<file path="config.mk">
export PLATFORM = asap7
export DESIGN_NAME = fetch_sequencer_flat
export DESIGN_NICKNAME = d
export VERILOG_FILES = /design/src/rtl/fetch_sequencer_pkg.sv /design/src/rtl/fetch_sequencer_if.sv /design/src/rtl/fetch_sequencer_watchdog_counter.sv /design/src/rtl/fetch_sequencer.sv /design/src/flat_wrapper.sv
export SDC_FILE = /design/constraint.sdc
export NUM_CORES = 1
export LEC_CHECK = 0
export BUFFER_PORTS_ARGS = -buffer_cell BUFx2_ASAP7_75t_R
export CAP_MARGIN = 20
export CORE_MARGIN = 1
export CORE_UTILIZATION = 55
export CORNER = WC
export DETAILED_ROUTE_END_ITERATION = 10
export PLACE_DENSITY = 0.86
export SLEW_MARGIN = 20
export SYNTH_ARGS = -nofsm -noshare
export SYNTH_HDL_FRONTEND = slang
export SYNTH_SLANG_ARGS = --single-unit
</file>
<file path="constraint.sdc">
# times in ps, capacitances in fF
create_clock -name clk -period 1590 [get_ports clk]
set_input_delay 397.5 -clock clk [delete_from_list [all_inputs] [get_ports clk]]
set_output_delay 397.5 -clock clk [all_outputs]
set_load 2 [all_outputs]
</file>
<file path="src/rtl/fetch_sequencer_pkg.sv">
// Shared definitions for the fetch/execute sequencer.
//   seq_state_e  : 3-bit sequencer state encoding
//   fault_code_e : fault reason reported on fault_code_o
//   PC_*_SEL_RST : PC-select values driven out of reset
//   is_aligned() : word-alignment test for fetch addresses
package fetch_sequencer_pkg;

  typedef enum logic [2:0] {
    ST_IDLE     = 3'd0,
    ST_FETCH    = 3'd1,
    ST_WAIT_RSP = 3'd2,
    ST_ISSUE    = 3'd3,
    ST_EXEC     = 3'd4,
    ST_UPDATE   = 3'd5,
    ST_HALTED   = 3'd6,
    ST_FAULT    = 3'd7
  } seq_state_e;

  typedef enum logic [1:0] {
    FAULT_NONE         = 2'd0,
    FAULT_IMEM_TIMEOUT = 2'd1,
    FAULT_MISALIGNED   = 2'd2
  } fault_code_e;

  localparam logic PC_ALU_SEL_RST  = 1'b1;  // +4 path
  localparam logic PC_NEXT_SEL_RST = 1'b0;  // pc_alu path

  function automatic logic is_aligned(input logic [31:0] addr);
    return (addr[1:0] == 2'b00);
  endfunction

endpackage

</file>
<file path="src/rtl/fetch_sequencer_if.sv">
// Handshake bundle between the sequencer and instruction memory / decode / execute.
//   imem_req_valid/ready, imem_addr     : fetch request channel
//   imem_rsp_valid, imem_rsp_data       : fetch response (1-cycle pulse)
//   instr_valid/ready, instr            : instruction offered to decode
//   exec_done, exec_br_taken, exec_jalr : execute completion and PC-path info
// modport master : sequencer side; modport slave : memory/decode/execute side.
interface fetch_sequencer_if;
  logic        imem_req_valid;
  logic        imem_req_ready;
  logic [31:0] imem_addr;
  logic        imem_rsp_valid;
  logic [31:0] imem_rsp_data;
  logic        instr_valid;
  logic        instr_ready;
  logic [31:0] instr;
  logic        exec_done;
  logic        exec_br_taken;
  logic        exec_jalr;

  modport master (
    output imem_req_valid, imem_addr, instr_valid, instr,
    input  imem_req_ready, imem_rsp_valid, imem_rsp_data, instr_ready,
           exec_done, exec_br_taken, exec_jalr
  );

  modport slave (
    input  imem_req_valid, imem_addr, instr_valid, instr,
    output imem_req_ready, imem_rsp_valid, imem_rsp_data, instr_ready,
           exec_done, exec_br_taken, exec_jalr
  );
endinterface

</file>
<file path="src/rtl/fetch_sequencer_watchdog_counter.sv">
// Response watchdog for the fetch sequencer.
//   clk, rst   : clock, asynchronous active-high reset
//   clear_i    : force count to 0 (held while not waiting on imem)
//   enable_i   : count one cycle of waiting
//   expired_o  : high during the TIMEOUT_CYCLES-th enabled cycle after a clear
module watchdog_counter #(
  parameter int unsigned TIMEOUT_CYCLES = 255
) (
  input  logic clk,
  input  logic rst,
  input  logic clear_i,
  input  logic enable_i,
  output logic expired_o
);

  logic [15:0] count_q;
  logic [15:0] count_d;

  // The count equals the number of enabled cycles already spent, so the
  // TIMEOUT_CYCLES-th waiting cycle sees TIMEOUT_CYCLES-1.
  assign expired_o = enable_i && (count_q == 16'(TIMEOUT_CYCLES - 1));

  always_comb begin
    count_d = count_q;
    if (clear_i) begin
      count_d = '0;
    end else if (enable_i && !expired_o) begin
      count_d = count_q + 16'd1;
    end
  end

  always_ff @(posedge clk or posedge rst) begin
    if (rst) begin
      count_q <= '0;
    end else begin
      count_q <= count_d;
    end
  end

endmodule

</file>
<file path="src/rtl/fetch_sequencer.sv">
// Multicycle fetch/execute sequencer: drives PC select/load, runs the imem
// request/response handshake, offers each fetched word to decode and waits for
// execute completion before loading the next PC.
//   clk, rst        : clock, asynchronous active-high reset
//   run_i, halt_i   : start from IDLE / stop after the current instruction retires
//   pc_i            : current PC from the PC block
//   bus             : imem / decode / execute handshakes (master side)
//   pc_alu_sel_o    : 1 = +4, 0 = immediate increment
//   pc_next_sel_o   : 1 = writeback path (JALR), 0 = pc_alu path
//   pc_en_o         : one-cycle PC load enable, once per retired instruction
//   retired_o       : instructions retired since reset (wraps)
//   halted_o        : in HALTED
//   fault_o         : in FAULT (absorbing until reset)
//   fault_code_o    : 0 none, 1 imem timeout, 2 misaligned fetch
module fetch_sequencer
  import fetch_sequencer_pkg::*;
#(
  parameter int unsigned TIMEOUT_CYCLES = 255,
  parameter int unsigned CNT_W          = 32
) (
  input  logic               clk,
  input  logic               rst,
  input  logic               run_i,
  input  logic               halt_i,
  input  logic [31:0]        pc_i,
  fetch_sequencer_if.master  bus,
  output logic               pc_alu_sel_o,
  output logic               pc_next_sel_o,
  output logic               pc_en_o,
  output logic [CNT_W-1:0]   retired_o,
  output logic               halted_o,
  output logic               fault_o,
  output logic [1:0]         fault_code_o
);

  seq_state_e       state_q, state_d;
  logic [31:0]      instr_q, instr_d;
  logic             alu_sel_q, alu_sel_d;
  logic             next_sel_q, next_sel_d;
  logic [CNT_W-1:0] retired_q, retired_d;
  logic [1:0]       fault_code_q, fault_code_d;

  logic req_valid;
  logic wd_clear;
  logic wd_enable;
  logic wd_expired;

  watchdog_counter #(
    .TIMEOUT_CYCLES(TIMEOUT_CYCLES)
  ) u_watchdog (
    .clk       (clk),
    .rst       (rst),
    .clear_i   (wd_clear),
    .enable_i  (wd_enable),
    .expired_o (wd_expired)
  );

  always_comb begin
    state_d      = state_q;
    instr_d      = instr_q;
    alu_sel_d    = alu_sel_q;
    next_sel_d   = next_sel_q;
    retired_d    = retired_q;
    fault_code_d = fault_code_q;
    req_valid    = 1'b0;
    bus.instr_valid = 1'b0;
    pc_en_o      = 1'b0;
    wd_clear     = 1'b1;
    wd_enable    = 1'b0;

    case (state_q)
      ST_IDLE: begin
        if (run_i) state_d = ST_FETCH;
      end
      ST_FETCH: begin
        // A misaligned PC never reaches the memory: no request is raised.
        if (!is_aligned(pc_i)) begin
          state_d      = ST_FAULT;
          fault_code_d = FAULT_MISALIGNED;
        end else begin
          req_valid = 1'b1;
          if (bus.imem_req_ready) state_d = ST_WAIT_RSP;
        end
      end
      ST_WAIT_RSP: begin
        wd_clear  = 1'b0;
        wd_enable = 1'b1;
        // A response arriving on the timeout cycle still wins.
        if (bus.imem_rsp_valid) begin
          instr_d = bus.imem_rsp_data;
          state_d = ST_ISSUE;
        end else if (wd_expired) begin
          state_d      = ST_FAULT;
          fault_code_d = FAULT_IMEM_TIMEOUT;
        end
      end
      ST_ISSUE: begin
        bus.instr_valid = 1'b1;
        if (bus.instr_ready) state_d = ST_EXEC;
      end
      ST_EXEC: begin
        // PC selects are captured here so they are already stable in UPDATE.
        // JALR dominates: the branch request is dropped and +4 is selected.
        if (bus.exec_done) begin
          next_sel_d = bus.exec_jalr;
          alu_sel_d  = bus.exec_jalr ? 1'b1 : ~bus.exec_br_taken;
          state_d    = ST_UPDATE;
        end
      end
      ST_UPDATE: begin
        pc_en_o   = 1'b1;
        retired_d = retired_q + CNT_W'(1);
        state_d   = halt_i ? ST_HALTED : ST_FETCH;
      end
      ST_HALTED: begin
        if (!halt_i) state_d = ST_FETCH;
      end
      ST_FAULT: begin
        state_d = ST_FAULT;
      end
      default: begin
        state_d = ST_IDLE;
      end
    endcase
  end

  always_ff @(posedge clk or posedge rst) begin
    if (rst) begin
      state_q      <= ST_IDLE;
      instr_q      <= '0;
      alu_sel_q    <= PC_ALU_SEL_RST;
      next_sel_q   <= PC_NEXT_SEL_RST;
      retired_q    <= '0;
      fault_code_q <= FAULT_NONE;
    end else begin
      state_q      <= state_d;
      instr_q      <= instr_d;
      alu_sel_q    <= alu_sel_d;
      next_sel_q   <= next_sel_d;
      retired_q    <= retired_d;
      fault_code_q <= fault_code_d;
    end
  end

  assign bus.imem_req_valid = req_valid;
  assign bus.imem_addr      = req_valid ? pc_i : 32'd0;
  assign bus.instr          = instr_q;
  assign pc_alu_sel_o       = alu_sel_q;
  assign pc_next_sel_o      = next_sel_q;
  assign retired_o          = retired_q;
  assign halted_o           = (state_q == ST_HALTED);
  assign fault_o            = (state_q == ST_FAULT);
  assign fault_code_o       = fault_code_q;

endmodule

</file>
<file path="src/flat_wrapper.sv">
// flat-port wrapper written by rule: the top's interface ports become plain ports
module fetch_sequencer_flat import fetch_sequencer_pkg::*;
#(
  parameter int unsigned TIMEOUT_CYCLES = 255,
  parameter int unsigned CNT_W          = 32
)
  (clk, rst, run_i, halt_i, pc_i, pc_alu_sel_o, pc_next_sel_o, pc_en_o, retired_o, halted_o, fault_o, fault_code_o, bus_imem_req_valid, bus_imem_addr, bus_instr_valid, bus_instr, bus_imem_req_ready, bus_imem_rsp_valid, bus_imem_rsp_data, bus_instr_ready, bus_exec_done, bus_exec_br_taken, bus_exec_jalr);
  fetch_sequencer_if bus_i ();
  input  logic clk;
  input  logic rst;
  input  logic run_i;
  input  logic halt_i;
  input  logic [31:0] pc_i;
  output logic pc_alu_sel_o;
  output logic pc_next_sel_o;
  output logic pc_en_o;
  output logic [CNT_W-1:0] retired_o;
  output logic halted_o;
  output logic fault_o;
  output logic [1:0] fault_code_o;
  output wire logic [$bits(bus_i.imem_req_valid)-1:0] bus_imem_req_valid;
  output wire logic [$bits(bus_i.imem_addr)-1:0] bus_imem_addr;
  output wire logic [$bits(bus_i.instr_valid)-1:0] bus_instr_valid;
  output wire logic [$bits(bus_i.instr)-1:0] bus_instr;
  input wire logic [$bits(bus_i.imem_req_ready)-1:0] bus_imem_req_ready;
  input wire logic [$bits(bus_i.imem_rsp_valid)-1:0] bus_imem_rsp_valid;
  input wire logic [$bits(bus_i.imem_rsp_data)-1:0] bus_imem_rsp_data;
  input wire logic [$bits(bus_i.instr_ready)-1:0] bus_instr_ready;
  input wire logic [$bits(bus_i.exec_done)-1:0] bus_exec_done;
  input wire logic [$bits(bus_i.exec_br_taken)-1:0] bus_exec_br_taken;
  input wire logic [$bits(bus_i.exec_jalr)-1:0] bus_exec_jalr;
  assign bus_imem_req_valid = bus_i.imem_req_valid;
  assign bus_imem_addr = bus_i.imem_addr;
  assign bus_instr_valid = bus_i.instr_valid;
  assign bus_instr = bus_i.instr;
  assign bus_i.imem_req_ready = bus_imem_req_ready;
  assign bus_i.imem_rsp_valid = bus_imem_rsp_valid;
  assign bus_i.imem_rsp_data = bus_imem_rsp_data;
  assign bus_i.instr_ready = bus_instr_ready;
  assign bus_i.exec_done = bus_exec_done;
  assign bus_i.exec_br_taken = bus_exec_br_taken;
  assign bus_i.exec_jalr = bus_exec_jalr;
  fetch_sequencer #(.TIMEOUT_CYCLES(TIMEOUT_CYCLES), .CNT_W(CNT_W)) u_core (.clk(clk), .rst(rst), .run_i(run_i), .halt_i(halt_i), .pc_i(pc_i), .bus(bus_i), .pc_alu_sel_o(pc_alu_sel_o), .pc_next_sel_o(pc_next_sel_o), .pc_en_o(pc_en_o), .retired_o(retired_o), .halted_o(halted_o), .fault_o(fault_o), .fault_code_o(fault_code_o));
endmodule
</file>
==> results of run 1 <==
## layout by cell type, fill, tap and decap left out, types with 9 or more instances in the layout
| cell type | Yosys | final |
|---|---|---|
| OR5x1 | 9 | 9 |
| AO21x1 | 37 | 37 |
| AND3x1 | 15 | 15 |
| OR2x2 | 9 | 9 |
| DFFASRHQNx1 | 87 | 87 |
| OR3x1 | 28 | 28 |
| NAND2x1 | 13 | 13 |
| BUFx4 | 0 | 9 |
| OR4x1 | 15 | 15 |
| INVx1 | 83 | 82 |
| OA21x2 | 38 | 38 |
| XNOR2x2 | 23 | 23 |
| AND2x2 | 41 | 41 |
| TIEHIx1 | 1 | 87 |
| BUFx2 | 21 | 179 |
## state kept, by name, summed over array words and instances (netlist names)
| register | cells |
|---|---|
| u_core.pc_next_sel_o | 1 |
| u_core.fault_code_o | 2 |
| u_core.bus.instr | 32 |
| u_core.retired_o | 32 |
| u_core.u_watchdog.count_q | 16 |
| u_core.pc_alu_sel_o | 1 |
| u_core.state_q | 3 |
## metrics by stage
step	util, %	cells	total power, W	setup WS (ps)
2_1_floorplan	-	549	0.000132	615
3_3_place_gp	70.7	785	0.000152	489
3_5_place_dp	71.4	789	0.000154	543
4_1_cts	72.8	804	0.000184	543
5_1_grt	73.2	806	0.000192	534
6_report	73.2	806	0.000185	546
## worst max-delay path by stage
stage / start / to / slack (ps)
after floorplan: pc_i[0] / bus_imem_addr[22] / 615
after global placement: pc_i[0] / bus_imem_addr[10] / 489
after detailed placement: pc_i[0] / bus_imem_addr[8] / 543
after CTS: pc_i[0] / bus_imem_addr[8] / 543
after global routing: pc_i[0] / bus_imem_addr[23] / 534
final: pc_i[0] / bus_imem_addr[8] / 546
## worst max-delay path, cell delays in order
cell	delay, ps
BUFx2	25
NOR2x1	20
AND4x1	82
BUFx4f	56
AND2x2	35
BUFx2	30
## power by group through the flow
stage / clock [W] / combinational (W) / sequential (W)
floorplan: 0 / 0.0000663 / 0.0000659
global placement: 0 / 0.0000835 / 0.0000688
detailed placement: 0 / 0.0000849 / 0.0000691
CTS: 0.0000310 / 0.0000854 / 0.0000678
global route: 0.0000325 / 0.0000910 / 0.0000686
finish: 0.0000310 / 0.0000864 / 0.0000678
## cells by family after synthesis
group                     share of synthesized area [%]
DFF                                                50.0
xor gates and xnor gates                           7.10
AOI/OAI and AO/OA                                  14.2
and+or+nand+nor                                    20.2
other                                             0.133
buffers and inverters                              8.32
## layout make-up
| class | count | area, µm² | share of cell area (%) |
|---|---|---|---|
| Sequential cell | 87 | 33.0 | 38.2 |
| Tie cell | 89 | 3.89 | 4.51 |
| Timing Repair Buffer | 185 | 14.2 | 16.5 |
| Inverter | 84 | 3.72 | 4.31 |
| Tap cell | 80 | 2.33 | 2.71 |
| Clock inverter | 2 | 0.146 | 0.169 |
| Clock buffer | 13 | 1.57 | 1.83 |
| Multi-Input combinational cell | 266 | 27.4 | 31.7 |
## layer usage
layer | global-route usage (%) | vias up | wire [µm]
M1 | - | 1918 | -
M2 | 21.6 | 2683 | 444
M3 | 20.2 | 416 | 675
M4 | 4.91 | 90 | 218
M5 | 3.91 | 0 | 73
M6 | 0 | 0 | 0
M7 | 0 | - | 0
==> run summary, run 1 <==
I/O pins: 179
Fin. Hold Viols: 0
# fillers: 584
Sequential area share after synthesis: 50.0%
Unrepaired setup endpoints after global routing: false
Layout area overhead: 30.8%
Num CTS Buffers: 9
Worst min-delay path startpoint: u_core.fault_code_o[0]
Port Buffer Count: 176
Post-Synthesis Cell Area: 65.9 µm²
Asr flop ratio synth: 100%
Final worst path period share: 65.7%
Max_cap viols: 0
Initial core utilization: 55.9%
Psw: 0.0000656 W
Die Width: 12.9 µm
Core Area: 118 µm²
DR iter-0 viols: 166
Final Net Count: 796
H-tree level count: 3
Most frequent cells after synthesis: DFFASRHQNx1 (87), INVx1 (83), AND2x2 (41)
Largest net degree at the start of global routing: 49
Clock sink count: 87
Drt via density: 6.34
R2r worst-path depth: 6
CTS tree: built
Actual slew at the worst max-slew pin: 193 ps
Synth Area per Inst: 0.143 µm²
Post-Route Setup TNS: 0 ps
DP HPWL: 1100 µm
GR Util All Layers: 10.2%
FMAX: 958 MHz
Synth top area cells: DFFASRHQNx1 (50%), OA21x2 (5.9%), XNOR2x2 (5.6%), INVx1 (5.5%), AND2x2 (5.4%)
First-pass GRT wire length: 2240 µm
R2r setup slk: 943 ps
Warnings, synthesis: 1
Finished Cell Area: 86.2 µm²
Yosys top cell area share: 50.0%
DR pass1 iterations: 3
Clk root buf: BUFx4
Gpl congestion: 0.583
Net Sw Frac: 35.4%
Leading area contributor after synthesis: DFFASRHQNx1
Cells after Synth: 462
Max FO, Critical Path: 14
Routed len/inst: 1.75 µm
Clock transition at the registers of the reported paths: 36 ps
Clock Latency Late Sink: 94 ps
VDD IR max: 1760 µV
Hold Path Sink: u_core.fault_code_o[0]
Fin Hold WS: 84.8 ps
Worst path required time: 1193 ps
Most used DFF post-synth: DFFASRHQNx1
Combinational power share: 46.7%
Routed via count: 5107
Die area: 168 µm²
Slew Limit Fails: 0
Vias in the first global route: 4772
CP Data Arrival Time: 647 ps
Sequential group share of total power: 36.6%
Crit Path Class: input port to output pin
Count leader, synth: DFFASRHQNx1
Status: finished clean
# hold bufs at CTS: 0
N_diodes: 0
GR Overflow Total: 0
Hold depth: 1
Slew headroom: 39.6%
Pwr dens: 2150 mW/mm²
R2R Path End: u_core.retired_o[28]
CP startpoint kind: input port
Leak: 966 nW
Register bit total from synthesis: 87
Post-DRT Antenna Nets: 0
Minimum clock period: 1044 ps
Post-CTS sizing: 0
Clk buf depth: 2
Type of the worst min-delay path: register to register
Critical Path End Type: output pin
Die Height: 12.9 µm
Pint: 0.000119 W
Worst-case clock skew: 6.25 ps
Postcts setup bufs: 0
Distinct cells, synth: 31
Placed cell area: 84.1 µm²
Row count: 40
Critical R2R Launch: u_core.state_q[1]
Final setup viols: 0
Residual DRC: 0
Clock share of power: 16.7%
DRT Wirelength: 1410 µm
Share of cells above drive strength 1: 44.1%
(Power assumes the default switching activity.)
==> run 2, diff against run 1 <==
--- a/config.mk
+++ b/config.mk
@@ -8,10 +8,10 @@
 export BUFFER_PORTS_ARGS = -buffer_cell BUFx2_ASAP7_75t_R
 export CAP_MARGIN = 20
 export CORE_MARGIN = 1
-export CORE_UTILIZATION = 55
+export CORE_UTILIZATION = 52
 export CORNER = WC
 export DETAILED_ROUTE_END_ITERATION = 10
-export PLACE_DENSITY = 0.86
+export PLACE_DENSITY = 0.82
 export SLEW_MARGIN = 20
 export SYNTH_ARGS = -nofsm -noshare
 export SYNTH_HDL_FRONTEND = slang
==> constraint.sdc (replaced) <==
# times in ps, capacitances in fF
create_clock -name clk -period 1020 [get_ports clk]
set_input_delay 255 -clock clk [delete_from_list [all_inputs] [get_ports clk]]
set_output_delay 255 -clock clk [all_outputs]
set_load 2 [all_outputs]
==> run 2 against run 1 <==
Against the previous run:
- sequential share of layout area grew 0.29 points
- wire length down 1.8%
- total power up 56%
- critical path type is now register to output pin
==> run summary, run 2 (synthesis gave the netlist of run 1 again) <==
Row count: 41 (+2.5%)
CP startpoint kind: register
Clock sink count: 87 (unchanged)
Die Height: 13.3 µm (+2.4%)
DR iter-0 viols: 60 (-64%)
Status: finished clean
Final setup viols: 0 (unchanged)
VDD IR max: 2830 µV (+61%)
Max_cap viols: 0 (unchanged)
# fillers: 606 (+3.8%)
GR Util M3: 18.7% (-1.5 points)
CP Data Arrival Time: 543 ps (-104 ps)
Share of cells above drive strength 1: 43.8% (-0.23 points)
Post-Route Setup TNS: 0 ps (unchanged)
Actual slew at the worst max-slew pin: 229 ps (+36.0 ps)
R2R Path End: u_core.retired_o[28]
Postcts setup bufs: 0 (unchanged)
Slew Limit Fails: 0 (unchanged)
Worst min-delay path startpoint: u_core.pc_alu_sel_o
Unrepaired setup endpoints after global routing: false
DRT Wirelength: 1390 µm (-1.8%)
R2r setup slk: 373 ps (-569 ps)
H-tree level count: 3 (unchanged)
Clock transition at the registers of the reported paths: 37 ps (about the same)
Worst-case clock skew: 6.74 ps (+0.496 ps)
Hold Path Sink: u_core.pc_alu_sel_o
Pwr dens: 3380 mW/mm² (+57%)
Post-CTS sizing: 0 (unchanged)
# hold bufs at CTS: 0 (unchanged)
Most common cell after layout, fill and taps aside: BUFx2
Hold depth: 1 (unchanged)
Placed cell area: 83.7 µm² (-0.52%)
M4 Track Usage GR: 4.43% (-0.48 points)
Port Buffer Count: 176 (unchanged)
Final Net Count: 792 (-0.50%)
Routed len/inst: 1.72 µm (-1.6%)
Critical R2R Launch: u_core.state_q[1]
Largest net degree at the start of global routing: 51 (+4.1%)
Fin Hold WS: 83.2 ps (-1.58 ps)
Multi-input gate area: 27.4 µm² (unchanged)
Gpl congestion: 0.577 (-1.0%)
Die area: 176 µm² (+4.9%)
DR pass1 iterations: 4 (+1)
I/O pins: 179 (unchanged)
Worst path required time: 765 ps (-427 ps)
Slew headroom: 28.4% (-11 points)
Core Area: 124 µm² (+5.0%)
GR Util All Layers: 9.51% (-0.72 points)
Layout area overhead: 29.9%
Place WS: 261 ps (-283 ps)
Residual DRC: 0 (unchanged)
Final worst path period share: 78.2%
Clk buf depth: 2 (unchanged)
R2r worst-path depth: 6 (unchanged)
Clk root buf: BUFx4
M2 usage: 20.4% (-1.2 points)
GR Overflow Total: 0 (unchanged)
Die Width: 13.3 µm (+2.4%)
Setup ws final: 222 ps (-324 ps)
Initial core utilization: 53.3% (-2.7 points)
GRT busiest layer: M2
N_diodes: 0 (unchanged)
CTS tree: built
Fin. Hold Viols: 0 (unchanged)
Drt via density: 6.32 (-0.33%)
DP HPWL: 1090 µm (-0.95%)
FMAX: 1250 MHz
Critical Path End Type: output pin
Clock Latency Late Sink: 93 ps (about the same)
Commonest cells after routing, fill and taps aside: BUFx2 (180), DFFASRHQNx1 (87), TIEHIx1 (87)
Max FO, Critical Path: 14 (unchanged)
Routed via count: 5084 (-0.45%)
Num CTS Buffers: 9 (unchanged)
Post-DRT Antenna Nets: 0 (unchanged)
Power Total: 0.000289 W (+56%)
First-pass GRT wire length: 2220 µm (-0.98%)
Finished Cell Area: 85.6 µm² (-0.74%)
Register Area: 33.0 µm² (unchanged)
Leak: 941 nW (-2.6%)
Crit Path Class: register to output pin
Minimum clock period: 798 ps
Vias in the first global route: 4786 (+0.29%)
Type of the worst min-delay path: register to register
run 2: area by class of cell:
type	instances	share of cell area [%]
inverter	84	4.34
tie	89	4.55
sequential	87	38.5
tap	82	2.79
clock inverter	1	0.0852
clock buffer	15	2.16
multi-input combinational	266	32.0
timing repair buffer	181	15.6
run 2: worst max path at each step:
stage / from / endpoint / slack, ps / cells past startpoint
floorplan: rst / u_core.pc_alu_sel_o / 234 / 1
global placement: pc_i[0] / bus_imem_addr[12] / 204 / 5
detailed placement: pc_i[0] / bus_imem_addr[21] / 261 / 6
CTS: u_core.state_q[0] / bus_imem_addr[21] / 219 / 5
global route: u_core.state_q[0] / bus_imem_addr[21] / 189 / 5
finish: u_core.state_q[0] / bus_imem_addr[21] / 222 / 5
run 2: report_power, final:
group	internal, W	total (W)	switching [W]	leakage [nW]
combinational	0.0000674	0.000132	0.0000640	718
sequential	0.0000927	0.000105	0.0000125	190
clock	0.0000264	0.0000516	0.0000252	33.8
total	0.000187	0.000289	0.000102	941
run 2: layer usage:
| layer | routed length (µm) | share of wire (%) |
|---|---|---|
| M2 | 476 | 34 |
| M3 | 678 | 49 |
| M4 | 164 | 12 |
| M5 | 67 | 4.8 |
| M6 | 0 | 0 |
| M7 | 0 | 0 |
run 2: per-stage QoR:
step,instances,util (%)
global route,805,69.2
finish,805,69.2
floorplan,549,-
global placement,787,67.4
CTS,805,69.2
detailed placement,789,67.6
run 2: critical path, stage by stage, from the launching register on:
cell and delay (ps):
DFFASRHQNx1 155, INVx1 75, AND4x1 96, BUFx4f 56
AND2x2 36, BUFx2 30
==> run 3, diff against run 2 <==
--- a/config.mk
+++ b/config.mk
@@ -5,13 +5,14 @@
 export SDC_FILE = /design/constraint.sdc
 export NUM_CORES = 1
 export LEC_CHECK = 0
+export ABC_AREA = 1
 export BUFFER_PORTS_ARGS = -buffer_cell BUFx2_ASAP7_75t_R
 export CAP_MARGIN = 20
 export CORE_MARGIN = 1
-export CORE_UTILIZATION = 52
+export CORE_UTILIZATION = 54
 export CORNER = WC
 export DETAILED_ROUTE_END_ITERATION = 10
-export PLACE_DENSITY = 0.82
+export PLACE_DENSITY = 0.83
 export SLEW_MARGIN = 20
 export SYNTH_ARGS = -nofsm -noshare
 export SYNTH_HDL_FRONTEND = slang
==> constraint.sdc (replaced) <==
# times in ps, capacitances in fF
create_clock -name clk -period 820 [get_ports clk]
set_input_delay 205 -clock clk [delete_from_list [all_inputs] [get_ports clk]]
set_output_delay 205 -clock clk [all_outputs]
set_load 2 [all_outputs]
==> run 3 against run 2 <==
Against the previous run:
- worst setup slack got worse by 120 ps
- combinational power rose by 13%
- critical endpoint is now bus_imem_addr[27]
- highest routed layer unchanged
- die area rose by 11%
- largest cell class is now multi-input combinational cells
==> run summary, run 3 <==
Share of cells above drive strength 1: 35.1% (-8.8 points)
Fin. Hold Viols: 0 (unchanged)
Initial core utilization: 54.7% (+1.4 points)
Post-Synthesis Cell Area: 77.5 µm² (+18%)
M2 wire length: 566 µm (+19%)
Layout area overhead: 24.6%
Minimum clock period: 722 ps
Die Width: 14.0 µm (+5.5%)
Max FO, Critical Path: 32 (+18)
Vias in the first global route: 5562 (+16%)
Unrepaired setup endpoints after global routing: false
Distinct cells, synth: 35 (+13%)
Actual slew at the worst max-slew pin: 235 ps (+6.07 ps)
Synth Area per Inst: 0.134 µm² (-6.1%)
N_diodes: 0 (unchanged)
Final worst path period share: 88.0%
Asr flop ratio synth: 100% (unchanged)
CTS tree: built
Final setup viols: 0 (unchanged)
Row count: 44 (+7.3%)
Post-CTS sizing: 0 (unchanged)
Warnings, synthesis: 1 (unchanged)
Synth top area cells: DFFASRHQNx1 (43%), AND3x1 (7.3%), NOR2x1 (7.1%), INVx1 (6.3%), AND2x2 (4.7%)
GR Util All Layers: 10.3% (+0.79 points)
Type of the worst min-delay path: register to register
First-pass GRT wire length: 2610 µm (+17%)
Leak: 1020 nW (+8.6%)
Leading area contributor after synthesis: DFFASRHQNx1
Gpl congestion: 0.595 (+3.1%)
Pint: 0.000198 W (+6.0%)
CP startpoint kind: register
Largest net degree at the start of global routing: 64 (+25%)
Sequential group share of total power: 36.9% (+0.4 points)
Register bit total from synthesis: 87 (unchanged)
Core Area: 142 µm² (+15%)
Placed cell area: 94.8 µm² (+13%)
CP Data Arrival Time: 517 ps (-27 ps)
Postcts setup bufs: 0 (unchanged)
VDD IR max: 1160 µV (-59%)
Pwr dens: 3440 mW/mm² (+1.9%)
M3 wire length: 781 µm (+15%)
Finished Cell Area: 96.6 µm² (+13%)
Num CTS Buffers: 9 (unchanged)
Slew Limit Fails: 0 (unchanged)
Clk buf depth: 2 (unchanged)
Final Net Count: 910 (+15%)
Routed via count: 5806 (+14%)
Clock Latency Late Sink: 96 ps (+2 ps)
# hold bufs at CTS: 0 (unchanged)
Most common cell after layout, fill and taps aside: BUFx2
H-tree level count: 3 (unchanged)
Drt via density: 6.25 (-1.0%)
Cells after Synth: 579 (+25%)
Crit Path Class: register to output pin
Clock share of power: 18.1% (+0.2 points)
Die Height: 14.0 µm (+5.5%)
Slew headroom: 26.5% (-1.9 points)
Routed len/inst: 1.74 µm (+1.1%)
Worst path required time: 615 ps (-150 ps)
Sequential area share after synthesis: 42.5% (-7.5 points)
Clk root buf: BUFx4
Residual DRC: 0 (unchanged)
Die area: 195 µm² (+11%)
Routed wl M4: 162 µm (-1.2%)
Critical Path End Type: output pin
I/O pins: 179 (unchanged)
DRT Wirelength: 1620 µm (+17%)
DP HPWL: 1300 µm (+20%)
Combinational power share: 45.0% (-0.7 points)
Max_cap viols: 0 (unchanged)
Worst-case clock skew: 6.78 ps (+0.0419 ps)
FMAX: 1390 MHz
Post-Route Setup TNS: 0 ps (unchanged)
Most frequent cells after synthesis: INVx1 (112), DFFASRHQNx1 (87), AND3x1 (65)
Commonest cells after routing, fill and taps aside: BUFx2 (179), INVx1 (111), DFFASRHQNx1 (87), TIEHIx1 (87), AND3x1 (65)
Clock sink count: 87 (unchanged)
Clock transition at the registers of the reported paths: 40 ps (+3 ps)
Most used DFF post-synth: DFFASRHQNx1
Yosys top cell area share: 42.5% (-7.5 points)
DR pass1 iterations: 4 (unchanged)
Post-DRT Antenna Nets: 0 (unchanged)
Count leader, synth: INVx1
Status: finished clean
Net Sw Frac: 40.2% (+5.1 points)
DR iter-0 viols: 136 (+130%)
# fillers: 770 (+27%)
Port Buffer Count: 176 (unchanged)
GR Overflow Total: 0 (unchanged)
Psw: 0.000134 W (+32%)
run 3: cell count changes after synthesis, sizes merged, moves of 16 or more:
| cell | previous run | this run |
|---|---|---|
| AND3 | 15 | 66 |
| INV | 84 | 117 |
| NAND2 | 13 | 47 |
| NOR2 | 7 | 69 |
| OA21 | 38 | 6 |
| OR3 | 28 | 0 |
| OR4 | 16 | 0 |
| XNOR2 | 25 | 0 |
| XOR2 | 4 | 21 |
run 3: path summary, 6_finish.rpt:
kind | from | to | slack, ps | depth (start not counted)
setup / recovery | u_core.state_q[0] | bus_imem_addr[27] | 98 | 6
hold / removal | u_core.fault_code_o[1] | u_core.fault_code_o[1] | 84 | 1
setup reg to reg | u_core.state_q[1] | u_core.bus.instr[16] | 278 | 5
hold reg to reg | u_core.fault_code_o[1] | u_core.fault_code_o[1] | 84 | 1
max in group asynchronous | rst | u_core.state_q[2] | 484 | 3
min in group asynchronous | rst | u_core.retired_o[18] | 148 | 2
run 3: power by group through the flow:
| stage | combinational (W) | clock (W) | sequential, W |
|---|---|---|---|
| global placement | 0.000147 | 0 | 0.000125 |
| detailed placement | 0.000149 | 0 | 0.000125 |
| floorplan | 0.000121 | 0 | 0.000119 |
| finish | 0.000149 | 0.0000602 | 0.000123 |
| CTS | 0.000150 | 0.0000609 | 0.000123 |
| global route | 0.000157 | 0.0000640 | 0.000124 |
run 3: final cells by class:
class	count	area, µm²	area share, %
tap	88	2.57	2.66
clock inverter	5	0.481	0.498
multi-input combinational	352	36.9	38.2
inverter	117	5.37	5.55
timing repair buffer	180	13.1	13.6
clock buffer	11	1.30	1.34
sequential	87	33.0	34.1
tie	89	3.89	4.03
run 3: stage by stage:
step	instances	setup slack [ps]	utilization, %	power, W	hold WS (ps)
finish	929	98.5	68.1	0.000332	84.0
global route	929	75.4	68.1	0.000345	87.3
CTS	929	100	68.1	0.000334	83.9
detailed placement	913	157	66.9	0.000275	84.7
global placement	913	166	66.9	0.000272	82.5
floorplan	666	84.2	-	0.000241	79.2
run 3: critical path, stage by stage, from the launching register on:
cell and delay (ps):
DFFASRHQNx1 157, INVx4 34, NAND3x1 34, NOR2x1 23, BUFx2 76, AND2x2 56, BUFx2 34
run 3: cell families (layout without fill, tap and decap cells):
logic type / count (synthesis) / in the layout / share of synthesized area [%]
AO/OA/AOI/OAI: 73 / 73 / 9.70
XOR/XNOR: 21 / 21 / 4.38
buffers and inverters: 138 / 313 / 9.78
flip-flops: 87 / 87 / 42.5
other: 2 / 89 / 0.113
AND/OR/NAND/NOR: 258 / 258 / 33.5
run 3: per-layer routing:
| layer | share of wire (%) | up-vias | track usage (%) |
|---|---|---|---|
| M7 | 0 | - | 0 |
| M6 | 0 | 0 | 0 |
| M5 | 6.6 | 0 | 4.63 |
| M4 | 10 | 145 | 2.53 |
| M3 | 48 | 430 | 20.3 |
| M2 | 35 | 3038 | 23.2 |
| M1 | - | 2193 | - |
